## src/rtl/pktd_fifo_ctrl.sv

```systemverilog
// Packet-aware FIFO controller for the pktd data memory: commits whole frames from the host
// writer, rolls back aborted/oversize frames, and streams committed frames to the MAC tx path.
module pktd_fifo_ctrl #(
  parameter int DWIDTH    = 32,
  parameter int AWIDTH    = 10,
  parameter int PKT_DEPTH = 16,
  parameter int MAX_LEN   = 384
) (
  input  logic                         clk,
  input  logic                         rst,
  input  logic                         wr_valid,
  output logic                         wr_ready,
  input  logic [DWIDTH-1:0]            wr_data,
  input  logic                         wr_last,
  input  logic                         wr_abort,
  output logic                         rd_valid,
  input  logic                         rd_ready,
  output logic [DWIDTH-1:0]            rd_data,
  output logic                         rd_last,
  output logic [AWIDTH-1:0]            mem_waddr,
  output logic [DWIDTH-1:0]            mem_wdata,
  output logic                         mem_write,
  output logic [AWIDTH-1:0]            mem_raddr,
  input  logic [DWIDTH-1:0]            mem_rdata,
  output logic [$clog2(PKT_DEPTH):0]   pkt_cnt,
  output logic [15:0]                  drop_cnt
);
  localparam int DEPTH = 1 << AWIDTH;
  localparam int PW    = AWIDTH + 1;
  localparam int LW    = $clog2(MAX_LEN + 1);
  localparam int QW    = $clog2(PKT_DEPTH);
  localparam int CW    = QW + 1;

  typedef enum logic [1:0] {W_IDLE, W_WRITE, W_DROP} wstate_t;
  typedef enum logic {R_IDLE, R_STREAM} rstate_t;

  wstate_t wst, wst_nx;
  rstate_t rs, rs_nx;

  logic [PW-1:0] wr_ptr, cmt_ptr, rd_ptr, used;
  logic [LW-1:0] wcnt, wlen_nx, rcnt;
  logic [CW-1:0] lf_wp, lf_rp;
  logic [LW-1:0] len_mem [PKT_DEPTH];

  logic accept, in_frame, commit, abort_w, ovf, lf_empty, pop, rd_take, rd_done;

  assign used     = wr_ptr - rd_ptr;
  assign wlen_nx  = wcnt + LW'(1);
  assign accept   = wr_valid && wr_ready;
  assign in_frame = (wst != W_DROP);
  assign commit   = accept && in_frame && wr_last && !wr_abort;
  assign abort_w  = accept && in_frame && wr_abort;
  // Oversize: the beat that reaches MAX_LEN without last; a last on that beat still commits.
  assign ovf      = accept && in_frame && !wr_abort && !wr_last && (wlen_nx == LW'(MAX_LEN));

  always_comb begin
    wr_ready = 1'b0;
    if (!rst)
      wr_ready = (wst == W_DROP) ? 1'b1
               : (used != PW'(DEPTH)) && (pkt_cnt != CW'(PKT_DEPTH));
  end

  assign mem_write = accept && in_frame && !wr_abort;
  assign mem_waddr = wr_ptr[AWIDTH-1:0];
  assign mem_wdata = wr_data;

  // Only committed lengths are ever popped, so reads cannot overtake cmt_ptr.
  assign lf_empty  = (lf_wp == lf_rp);
  assign pop       = (rs == R_IDLE) && !lf_empty;
  assign rd_valid  = !rst && (rs == R_STREAM);
  assign rd_last   = rd_valid && (rcnt == LW'(1));
  assign rd_data   = mem_rdata;
  assign mem_raddr = rd_ptr[AWIDTH-1:0];
  assign rd_take   = rd_valid && rd_ready;
  assign rd_done   = rd_take && (rcnt == LW'(1));

  always_comb begin
    wst_nx = wst;
    case (wst)
      W_IDLE, W_WRITE:
        if (accept) begin
          if (wr_abort || wr_last) wst_nx = W_IDLE;
          else if (ovf)            wst_nx = W_DROP;
          else                     wst_nx = W_WRITE;
        end
      W_DROP:
        if (accept && (wr_last || wr_abort)) wst_nx = W_IDLE;
      default: wst_nx = W_IDLE;
    endcase
  end

  always_comb begin
    rs_nx = rs;
    case (rs)
      R_IDLE:   if (pop)     rs_nx = R_STREAM;
      R_STREAM: if (rd_done) rs_nx = R_IDLE;
      default:  rs_nx = R_IDLE;
    endcase
  end

  always_ff @(posedge clk) begin
    if (commit) len_mem[lf_wp[QW-1:0]] <= wlen_nx;
  end

  always_ff @(posedge clk) begin
    if (rst) begin
      wst      <= W_IDLE;
      rs       <= R_IDLE;
      wr_ptr   <= '0;
      cmt_ptr  <= '0;
      rd_ptr   <= '0;
      wcnt     <= '0;
      rcnt     <= '0;
      lf_wp    <= '0;
      lf_rp    <= '0;
      pkt_cnt  <= '0;
      drop_cnt <= '0;
    end else begin
      wst <= wst_nx;
      rs  <= rs_nx;

      if (abort_w || ovf)  wr_ptr <= cmt_ptr;
      else if (mem_write)  wr_ptr <= wr_ptr + PW'(1);

      if (accept && in_frame) wcnt <= (abort_w || commit || ovf) ? '0 : wlen_nx;

      if (commit) begin
        cmt_ptr <= wr_ptr + PW'(1);
        lf_wp   <= lf_wp + CW'(1);
      end

      if ((abort_w || ovf) && drop_cnt != 16'hFFFF) drop_cnt <= drop_cnt + 16'd1;

      if (pop) begin
        rcnt  <= len_mem[lf_rp[QW-1:0]];
        lf_rp <= lf_rp + CW'(1);
      end else if (rd_take) begin
        rcnt  <= rcnt - LW'(1);
      end
      if (rd_take) rd_ptr <= rd_ptr + PW'(1);

      // Commit and final read on the same edge cancel out.
      if (commit && !rd_done)      pkt_cnt <= pkt_cnt + CW'(1);
      else if (!commit && rd_done) pkt_cnt <= pkt_cnt - CW'(1);
    end
  end
endmodule
```

## config.mk

```make
export PLATFORM = asap7
export DESIGN_NAME = pktd_fifo_ctrl
export DESIGN_NICKNAME = d
export VERILOG_FILES = /design/src/rtl/pktd_fifo_ctrl.sv
export SDC_FILE = /design/constraint.sdc
export NUM_CORES = 1
export LEC_CHECK = 0
export ABC_AREA = 0
export ABC_CLOCK_PERIOD_IN_PS = 696
export BUFFER_PORTS_ARGS = -buffer_cell BUFx2_ASAP7_75t_R
export CAP_MARGIN = 20
export CELL_PAD_IN_SITES_DETAIL_PLACEMENT = 1
export CELL_PAD_IN_SITES_GLOBAL_PLACEMENT = 2
export CORE_UTILIZATION = 41
export CORNER = BC
export DETAILED_ROUTE_END_ITERATION = 10
export HOLD_SLACK_MARGIN = 15.0
export PLACE_DENSITY = 0.92
export SYNTH_ARGS = -nofsm -noshare
export SYNTH_HDL_FRONTEND = slang
export SYNTH_SLANG_ARGS = --single-unit
```

## constraint.sdc

```tcl
# times in ps, capacitances in fF
create_clock -name clk -period 696 [get_ports clk]
set_input_delay 69.6 -clock clk [delete_from_list [all_inputs] [get_ports clk]]
set_output_delay 69.6 -clock clk [all_outputs]
set_load 3 [all_outputs]
```

==> results of run 1 <==
cell type report:
type / instances / area [sq um] / area share (%)
clock buffer: 52 / 7.582 / 4.096
tap: 156 / 4.549 / 2.458
sequential: 233 / 67.96 / 36.72
timing repair buffer: 55 / 4.126 / 2.229
inverter: 128 / 5.774 / 3.119
multi-input combinational: 946 / 95.11 / 51.38
sequential cells by signal, indices dropped and copies added (netlist names), named ones only:
| name | cells |
|---|---|
| cmt_ptr | 11 |
| rd_ptr | 11 |
| rs | 1 |
| pkt_cnt | 5 |
| wst | 2 |
| lf_wp | 5 |
| drop_cnt | 16 |
| rcnt | 9 |
| len_mem | 144 |
| wr_ptr | 11 |
| lf_rp | 5 |
| wcnt | 9 |
metrics by stage:
stage | hold slack, ps | util (%) | cell area [sq um] | instances | worst slack [ps]
2_1_floorplan | 34.04 | - | 184.1 | 1496 | 289.4
3_3_place_gp | 35.01 | 39.90 | 177.4 | 1517 | 267.6
3_5_place_dp | 35.12 | 39.90 | 177.4 | 1517 | 261.5
4_1_cts | 15.39 | 41.61 | 185.0 | 1569 | 231.2
5_1_grt | 18.99 | 41.63 | 185.1 | 1570 | 220.9
6_report | 23.73 | 41.63 | 185.1 | 1570 | 232.4
layer usage:
metal	GRT usage [%]	vias to the layer above	wire [um]
M7	0	-	0
M6	0.5563	2	23
M5	1.643	46	101
M4	1.699	145	271
M3	17.22	440	1818
M2	19.36	6656	1549
M1	-	4670	-
cells in the final DEF, fill, tap and decap left out, types with 11 or more instances in the layout:
cell type,count
NAND2x1,191
AO21x1,96
BUFx8,26
OA211x2,86
BUFx4f,13
XNOR2x2,31
AOI21x1,11
OR2x2,15
OR3x1,58
BUFx2,58
DFFHQNx1,232
NOR2x1,77
XOR2x2,17
AND3x1,52
OA21x2,145
INVx1,117
OAI21x1,31
AND2x2,73
worst register-to-register path: cells and delay by family (launching register included):
| family | cells | stage delay (ps) |
|---|---|---|
| simple gates | 2 | 126 |
| flops | 1 | 54 |
| compound gates | 6 | 191 |
| buf+inv | 1 | 37 |
| xor+xnor | 1 | 28 |
power by group through the flow:
| stage | clock network, mW | registers, mW | logic, mW |
|---|---|---|---|
| 5_1_grt | 0.474 | 0.577 | 0.231 |
| 6_report | 0.454 | 0.575 | 0.221 |
| 2_1_floorplan | 0 | 0.583 | 0.228 |
| 3_3_place_gp | 0 | 0.591 | 0.219 |
| 4_1_cts | 0.458 | 0.575 | 0.221 |
| 3_5_place_dp | 0 | 0.592 | 0.220 |
worst paths after layout:
kind / to / slack [ps] / cells past startpoint
worst max register to register: len_mem[15][1] / 255 / 10
worst min-delay path: rd_ptr[0] / 24 / 3
worst min register to register: len_mem[9][4] / 35 / 1
worst max-delay path: mem_write / 232 / 9
cells by family (layout without fill, tap and decap cells):
group / after synthesis / in the layout / synth area share, %
and+or+nand+nor: 503 / 503 / 24.55
buffers and inverters: 317 / 235 / 11.44
DFF: 233 / 233 / 36.90
xor gates and xnor gates: 48 / 48 / 4.181
adders and majority gates: 6 / 6 / 0.4672
AOI/OAI and AO/OA: 389 / 389 / 22.46
what timing repair did:
action / in CTS / in global routing
setup buffers: 0 / 0
hold buffers: 0 / 1
endpoints found under the hold margin: 0 / 1
==> flow_summary.json, run 1 <==
{
  "status": "finished, final reports clean",
  "antenna_left": 0,
  "ys.flop_type": "DFFHQNx1",
  "start_util_pct": 41.41,
  "synthTopCellsByArea": "DFFHQNx1 37%, NAND2x1 9.1%, OA21x2 8.0%",
  "hold_path_startpoint": "rd_ready",
  "place.gp.congestion": 0.5444,
  "drive_gt1_share_pct": 35.08,
  "path_class": "register to output port",
  "cts.path.max_buffers": 3,
  "worst_pin_slew_ps": 206.2,
  "port_buffers": 50,
  "power_density_nw_per_um2": 6754,
  "max_freq_mhz": 2157,
  "cts_tree": "built",
  "die_w_um": 23.19,
  "avgSynthCellArea_sq_um": 0.1231,
  "fp-row-count": 78,
  "period_needed_ps": 463.6,
  "die-area_sq_um": 537.8,
  "finalClockSkew_ps": 5.397,
  "crit_path_start_kind": "register",
  "cp_slowest_cell": "DFFHQNx1",
  "timing.critical_path.buf_inv": 1,
  "grt_pass1_wl_um": 5828,
  "worst_path_largest_cell_delay_ps": 54,
  "grt_max_degree": 90,
  "clockPowerShare_pct": 36.3,
  "grt_usage_pct": 8.301,
  "antennaDiodeCount": 0,
  "finalHoldViolations": 0,
  "clk_latency_ps": 75,
  "setup_viol": 0,
  "crit_chain": "XOR2x2 > AO221x1 > AO31x2 > AO21x1 > OA211x2 > OR5x1 > OA21x2 > AND2x2 > BUFx2",
  "netSwitchingFraction_pct": 25.35,
  "min-delay-path-class": "input pin to register",
  "yosys_warnings": 1,
  "totalWireLength_um": 3764,
  "post-dp-hpwl_um": 2498,
  "dr.pass1.iters": 4,
  "cts_htree_levels": 1,
  "synth_cell_types": 40,
  "pwr-share-seq_pct": 46.0,
  "die_h_um": 23.19,
  "synth_top_area_cell": "DFFHQNx1",
  "endpoint_kind": "output port",
  "synthCells": 1496,
  "layout.nets": 1463,
  "overflow": 0,
  "wire_per_inst_um": 2.397,
  "synth-seq-area-share_pct": 36.90,
  "cp.required_ps": 626,
  "cts-buffers-inserted": 28,
  "clk_pin_slew_ps": 12,
  "power_mw": 1.250,
  "netlist_area_sq_um": 184.1,
  "core_area_sq_um": 444.7,
  "syn2layout_area_growth_pct": 0.5306,
  "initialDrtViolationCount": 270,
  "io_pins": 179,
  "startpoint": "wr_ptr[3]",
  "relSlewSlack_pct": 35.57,
  "vias": 11960,
  "p_leak_nw": 129.5,
  "period_share_pct": 66.60,
  "syn-num-nets": 1567,
  "synthTopCellsByCount": "233 x DFFHQNx1, 191 x NAND2x1, 151 x BUFx2",
  "post_cts_resized": 0,
  "max_cap_viol_count": 0,
  "cts_root_buf": "BUFx4",
  "r2r_start": "wr_ptr[3]",
  "drcViolationCount": 0,
  "viasPerCell": 7.617,
  "cp_max_fo": 24,
  "cp.arrival_ps": 394,
  "cts.sink_count": 233,
  "setup_tns_ps": 0,
  "ys_seq_elements": 233,
  "ir_drop_v": 0.002016,
  "drv_slew": 0,
  "critPathTopFamily": "compound AO/OA/AOI/OAI gates",
  "fillers": 2691,
  "netlist.area_leader.share_pct": 36.90,
  "switchingPower_mw": 0.3169,
  "grt_pass1_vias": 11210,
  "yosysMostFrequentCell": "DFFHQNx1",
  "pwr-share-comb_pct": 17.7,
  "ys_async_sr_fraction_pct": 0,
  "internal-power_mw": 0.9330,
  "rsz0062_at_grt": "no"
}
(Power assumes the default switching activity.)
==> run 2: changes to the inputs <==
--- a/config.mk
+++ b/config.mk
@@ -6,16 +6,16 @@
 export NUM_CORES = 1
 export LEC_CHECK = 0
 export ABC_AREA = 0
-export ABC_CLOCK_PERIOD_IN_PS = 696
+export ABC_CLOCK_PERIOD_IN_PS = 420
 export BUFFER_PORTS_ARGS = -buffer_cell BUFx2_ASAP7_75t_R
 export CAP_MARGIN = 20
 export CELL_PAD_IN_SITES_DETAIL_PLACEMENT = 1
 export CELL_PAD_IN_SITES_GLOBAL_PLACEMENT = 2
-export CORE_UTILIZATION = 41
+export CORE_UTILIZATION = 34
 export CORNER = BC
 export DETAILED_ROUTE_END_ITERATION = 10
 export HOLD_SLACK_MARGIN = 15.0
-export PLACE_DENSITY = 0.92
+export PLACE_DENSITY = 0.83
 export SYNTH_ARGS = -nofsm -noshare
 export SYNTH_HDL_FRONTEND = slang
 export SYNTH_SLANG_ARGS = --single-unit
==> constraint.sdc (replaced) <==
# times in ps, capacitances in fF
create_clock -name clk -period 420 [get_ports clk]
set_input_delay 42 -clock clk [delete_from_list [all_inputs] [get_ports clk]]
set_output_delay 42 -clock clk [all_outputs]
set_load 3 [all_outputs]
==> flow_summary.json, run 2 (synthesis gave the netlist of run 1 again) <==
{
  "cp.required_ps": 378,
  "hold_path_startpoint": "rst",
  "clk_pin_slew_ps": 20,
  "period_share_pct": 97.43,
  "cts.sink_count": 233,
  "start_util_pct": 34.55,
  "layout.nets": 1472,
  "grt_pass1_wl_um": 5981,
  "cts.path.max_buffers": 3,
  "grt_usage_pct": 7.162,
  "syn2layout_area_growth_pct": 1.172,
  "crit_path_start_kind": "register",
  "finalHoldViolations": 0,
  "p_leak_nw": 131.8,
  "finalClockSkew_ps": 9.321,
  "grt_pass1_vias": 11200,
  "pwr-share-comb_pct": 18.9,
  "relSlewSlack_pct": 16.51,
  "max_cap_viol_count": 0,
  "postCtsHoldBufs": 3,
  "die-area_sq_um": 638.6,
  "period_needed_ps": 409.2,
  "r2r_end": "len_mem[15][0]",
  "core_area_sq_um": 532.9,
  "cts_tree": "built",
  "port_buffers": 50,
  "layout_common_cells": "232 x DFFHQNx1, 191 x NAND2x1, 145 x OA21x2",
  "clk_latency_ps": 68,
  "drv_slew": 0,
  "die_w_um": 25.27,
  "fp-row-count": 85,
  "status": "finished, final reports clean",
  "place.gp.congestion": 0.5692,
  "final_util_pct": 34.95,
  "crit_chain": "XOR2x2 > AO221x1 > AO31x2 > AO21x1 > OA211x2 > OR5x1 > BUFx3 > OA21x2 > AND2x2 > BUFx2",
  "viasPerCell": 7.606,
  "endpoint_kind": "output port",
  "cts_setup_buffers": 0,
  "setup_viol": 0,
  "io_pins": 179,
  "rrSetupSlack_ps": 35,
  "wire_per_inst_um": 2.453,
  "post_cts_resized": 0,
  "worst_pin_slew_ps": 267.2,
  "reg2reg_depth": 11,
  "ir_drop_v": 0.003448,
  "cp.arrival_ps": 367,
  "cts-buffers-inserted": 15,
  "antennaDiodeCount": 0,
  "cts_htree_levels": 1,
  "power_density_nw_per_um2": 10950,
  "initialDrtViolationCount": 225,
  "r2r_start": "rd_ptr[3]",
  "vias": 12020,
  "cp_max_fo": 14,
  "grt_max_degree": 119,
  "holdPathEnd": "cmt_ptr[9]",
  "pwr-share-seq_pct": 46.1,
  "netSwitchingFraction_pct": 27.31,
  "setup_tns_ps": 0,
  "largest_register_ffs": 144,
  "post-dp-hpwl_um": 2562,
  "drive_gt1_share_pct": 34.89,
  "internal-power_mw": 1.483,
  "worst_path_largest_cell_delay_ps": 53,
  "totalWireLength_um": 3875,
  "max_freq_mhz": 2444,
  "cp_slowest_cell": "DFFHQNx1",
  "clockPowerShare_pct": 35.0,
  "rsz0062_at_grt": "no",
  "die_h_um": 25.27,
  "antenna_left": 0,
  "overflow": 0,
  "final_common_cell": "DFFHQNx1",
  "switchingPower_mw": 0.5570,
  "cts_root_buf": "BUFx8",
  "min-delay-path-class": "input pin to register",
  "path_class": "register to output port",
  "dr.pass1.iters": 3,
  "holdPathStages": 3,
  "drcViolationCount": 0
}
run 2: cell count changes in the layout (fill, tap and decap cells not counted), sizes merged:
| cell | before | now |
|---|---|---|
| BUF | 107 | 95 |
| INV | 128 | 135 |
| CKINVDC | 0 | 1 |
run 2: how the worst max path moves through the flow:
stage / from / endpoint / cells after the start
floorplan: wr_ptr[3] / pkt_cnt[3] / 17
global placement: rd_ptr[3] / len_mem[15][0] / 11
detailed placement: rd_ptr[3] / len_mem[15][0] / 11
CTS: rd_ptr[3] / mem_write / 10
global route: rd_ptr[3] / mem_write / 10
finish: rd_ptr[3] / mem_write / 10
run 2: metrics by stage:
stage	std cells	worst slack [ps]	hold WS [ps]	cell area (sq um)	power (mW)
4_1_cts	1580	7.451	17.80	186.3	2.050
3_5_place_dp	1551	38.73	35.16	179.7	1.355
6_report	1580	10.78	19.08	186.3	2.040
3_3_place_gp	1551	45.50	34.90	179.7	1.352
2_1_floorplan	1496	13.37	34.04	184.1	1.344
5_1_grt	1580	0.2625	19.47	186.3	2.087
run 2: critical path: cells and delay by family, from the launching register on:
family          cells  cell delay [ps]
compound gates      5              120
buf+inv             2               37
xor+xnor            1               30
simple gates        2               59
flops               1               53
run 2: layer usage:
metal,GRT usage (%),share of wire (%),up-vias,routed length (um)
M1,-,-,4675,-
M7,0,0,-,0
M3,14.72,48,397,1868
M4,1.219,5.8,111,223
M5,0.8422,1.7,44,66
M6,0.2829,0.26,0,10
M2,17.66,44,6791,1705
run 2: power groups by stage:
stage,registers [mW],logic (mW),clock network (mW)
floorplan,0.966,0.378,0
global placement,0.971,0.382,0
detailed placement,0.971,0.383,0
CTS,0.943,0.386,0.721
global route,0.943,0.401,0.744
finish,0.941,0.385,0.714
run 2: cell type report:
cell class | instances | area (sq um)
clock buffers | 18 | 5.278
clock inverters | 8 | 1.123
fillers | 3014 | 346.6
multi-input cells | 946 | 95.11
inverters | 128 | 5.774
well taps | 170 | 4.957
flip-flops and latches | 233 | 67.96
repair buffers | 77 | 6.080
==> run 3: changes to the inputs <==
--- a/config.mk
+++ b/config.mk
@@ -9,9 +9,7 @@
 export ABC_CLOCK_PERIOD_IN_PS = 420
 export BUFFER_PORTS_ARGS = -buffer_cell BUFx2_ASAP7_75t_R
 export CAP_MARGIN = 20
-export CELL_PAD_IN_SITES_DETAIL_PLACEMENT = 1
-export CELL_PAD_IN_SITES_GLOBAL_PLACEMENT = 2
-export CORE_UTILIZATION = 34
+export CORE_UTILIZATION = 53
 export CORNER = BC
 export DETAILED_ROUTE_END_ITERATION = 10
 export HOLD_SLACK_MARGIN = 15.0
==> flow_summary.json, run 3 (synthesis gave the netlist of run 1 again) <==
{
  "hold_path_startpoint": "rd_ready",
  "cp_max_fo": 6,
  "cts_setup_buffers": 0,
  "final_util_pct": 54.50,
  "holdPathEnd": "rd_ptr[0]",
  "fillers": 1628,
  "period_share_pct": 94.78,
  "worst_pin_slew_ps": 245.8,
  "die-area_sq_um": 425.9,
  "internal-power_mw": 1.517,
  "path_class": "register to output port",
  "rrSetupSlack_ps": 33,
  "grt_pass1_vias": 10830,
  "cts_htree_levels": 1,
  "drv_slew": 0,
  "port_buffers": 50,
  "start_util_pct": 53.98,
  "switchingPower_mw": 0.5160,
  "worst_path_largest_cell_delay_ps": 54,
  "finalHoldViolations": 0,
  "power_mw": 2.033,
  "ir_drop_v": 0.003736,
  "core_area_sq_um": 341.1,
  "r2r_end": "len_mem[1][1]",
  "viasPerCell": 7.710,
  "layout.nets": 1486,
  "grt_max_degree": 92,
  "dr.pass1.iters": 7,
  "syn2layout_area_growth_pct": 0.9505,
  "setup_tns_ps": 0,
  "cts.path.max_buffers": 3,
  "crit_chain": "XOR2x2 > AO221x1 > AO31x2 > AO21x1 > OA211x2 > OR5x1 > BUFx3 > OA21x2 > AND2x2 > BUFx2",
  "post-dp-hpwl_um": 2220,
  "min-delay-path-class": "input pin to register",
  "wl_m4_um": 346,
  "cp_slowest_cell": "DFFHQNx1",
  "antennaDiodeCount": 0,
  "cts-buffers-inserted": 27,
  "endpoint_kind": "output port",
  "max_cap_viol_count": 0,
  "wire_per_inst_um": 2.137,
  "setup_viol": 0,
  "period_needed_ps": 398.1,
  "final_common_cell": "DFFHQNx1",
  "place.gp.congestion": 0.5809,
  "die_w_um": 20.64,
  "largest_register_ffs": 144,
  "drive_gt1_share_pct": 36.03,
  "postCtsHoldBufs": 11,
  "initialDrtViolationCount": 281,
  "clk_pin_slew_ps": 13,
  "post_cts_resized": 0,
  "power_density_nw_per_um2": 10940,
  "grt_pass1_wl_um": 5324,
  "status": "finished, final reports clean",
  "r2r_start": "wr_ptr[3]",
  "netSwitchingFraction_pct": 25.39,
  "overflow": 0,
  "totalWireLength_um": 3357,
  "antenna_left": 0,
  "vias": 12110,
  "clk_latency_ps": 75,
  "p_leak_nw": 131.0,
  "pwr-share-comb_pct": 18.9,
  "cts.sink_count": 233,
  "drcViolationCount": 0,
  "pwr-share-seq_pct": 46.4,
  "seq_area_sq_um": 67.96,
  "reg2reg_depth": 11,
  "finalClockSkew_ps": 6.351,
  "wl_m2_um": 1282,
  "cts_tree": "built",
  "rsz0062_at_grt": "no",
  "multi_input_area_sq_um": 95.11,
  "cts_root_buf": "BUFx4",
  "layout_common_cells": "232 x DFFHQNx1, 191 x NAND2x1, 145 x OA21x2",
  "relSlewSlack_pct": 23.19,
  "crit_path_start_kind": "register",
  "cp.arrival_ps": 356,
  "clockPowerShare_pct": 34.6,
  "fp-row-count": 68,
  "die_h_um": 20.64,
  "holdPathStages": 5,
  "grt_usage_pct": 9.270,
  "io_pins": 179,
  "max_freq_mhz": 2512,
  "cp.required_ps": 378,
  "wl_m3_um": 1634
}
-- run 3: through the flow --
step / worst slack [ps] / hold slack [ps] / cells / area, sq um
global route: 11.78 / 17.87 / 1571 / 185.9
global placement: 45.22 / 34.81 / 1511 / 178.1
floorplan: 13.37 / 34.04 / 1496 / 184.1
CTS: 22.03 / 18.21 / 1571 / 185.9
finish: 21.92 / 21.08 / 1571 / 185.9
detailed placement: 40.02 / 35.52 / 1511 / 178.1
-- run 3: final cells by class --
type	count	share of cell area [%]
Clock inverter	1	0.03922
Clock buffer	48	3.687
Multi-Input combinational cell	946	51.17
Tap cell	136	2.134
Sequential cell	233	36.56
Timing Repair Buffer	79	3.302
Inverter	128	3.106
-- run 3: how the worst max path moves through the flow --
stage                          from            end  slack, ps  cells past startpoint
final                     wr_ptr[3]      mem_write         22                     10
after global routing      wr_ptr[3]      mem_write         12                     10
after CTS                 wr_ptr[3]      mem_write         22                     10
after detailed placement  wr_ptr[3]  len_mem[1][1]         40                     11
after global placement    wr_ptr[3]  len_mem[1][1]         45                     11
after floorplan           wr_ptr[3]     pkt_cnt[3]         13                     17
-- run 3: power by group through the flow --
stage               Combinational, mW  Clock (mW)  Sequential (mW)
detailed placement              0.380           0            0.971
floorplan                       0.378           0            0.966
global placement                0.377           0            0.970
CTS                             0.383       0.709            0.944
finish                          0.385       0.703            0.944
global route                    0.400       0.735            0.946
-- run 3: routing by layer --
layer	vias up	global-route usage [%]	share of wire, %
M5	36	1.702	2.6
M1	4714	-	-
M2	6529	22.14	38
M3	681	19.03	49
M7	-	0	0.060
M6	2	0.2499	0.12
M4	150	1.852	10
-- run 3: worst max-delay path, delay by kind of cell (launching register included) --
family                 cells  cell delay [ps]
AO/OA/AOI/OAI              5              110
XOR/XNOR                   1               28
flip-flops                 1               54
AND/OR/NAND/NOR            2               51
buffers and inverters      2               36
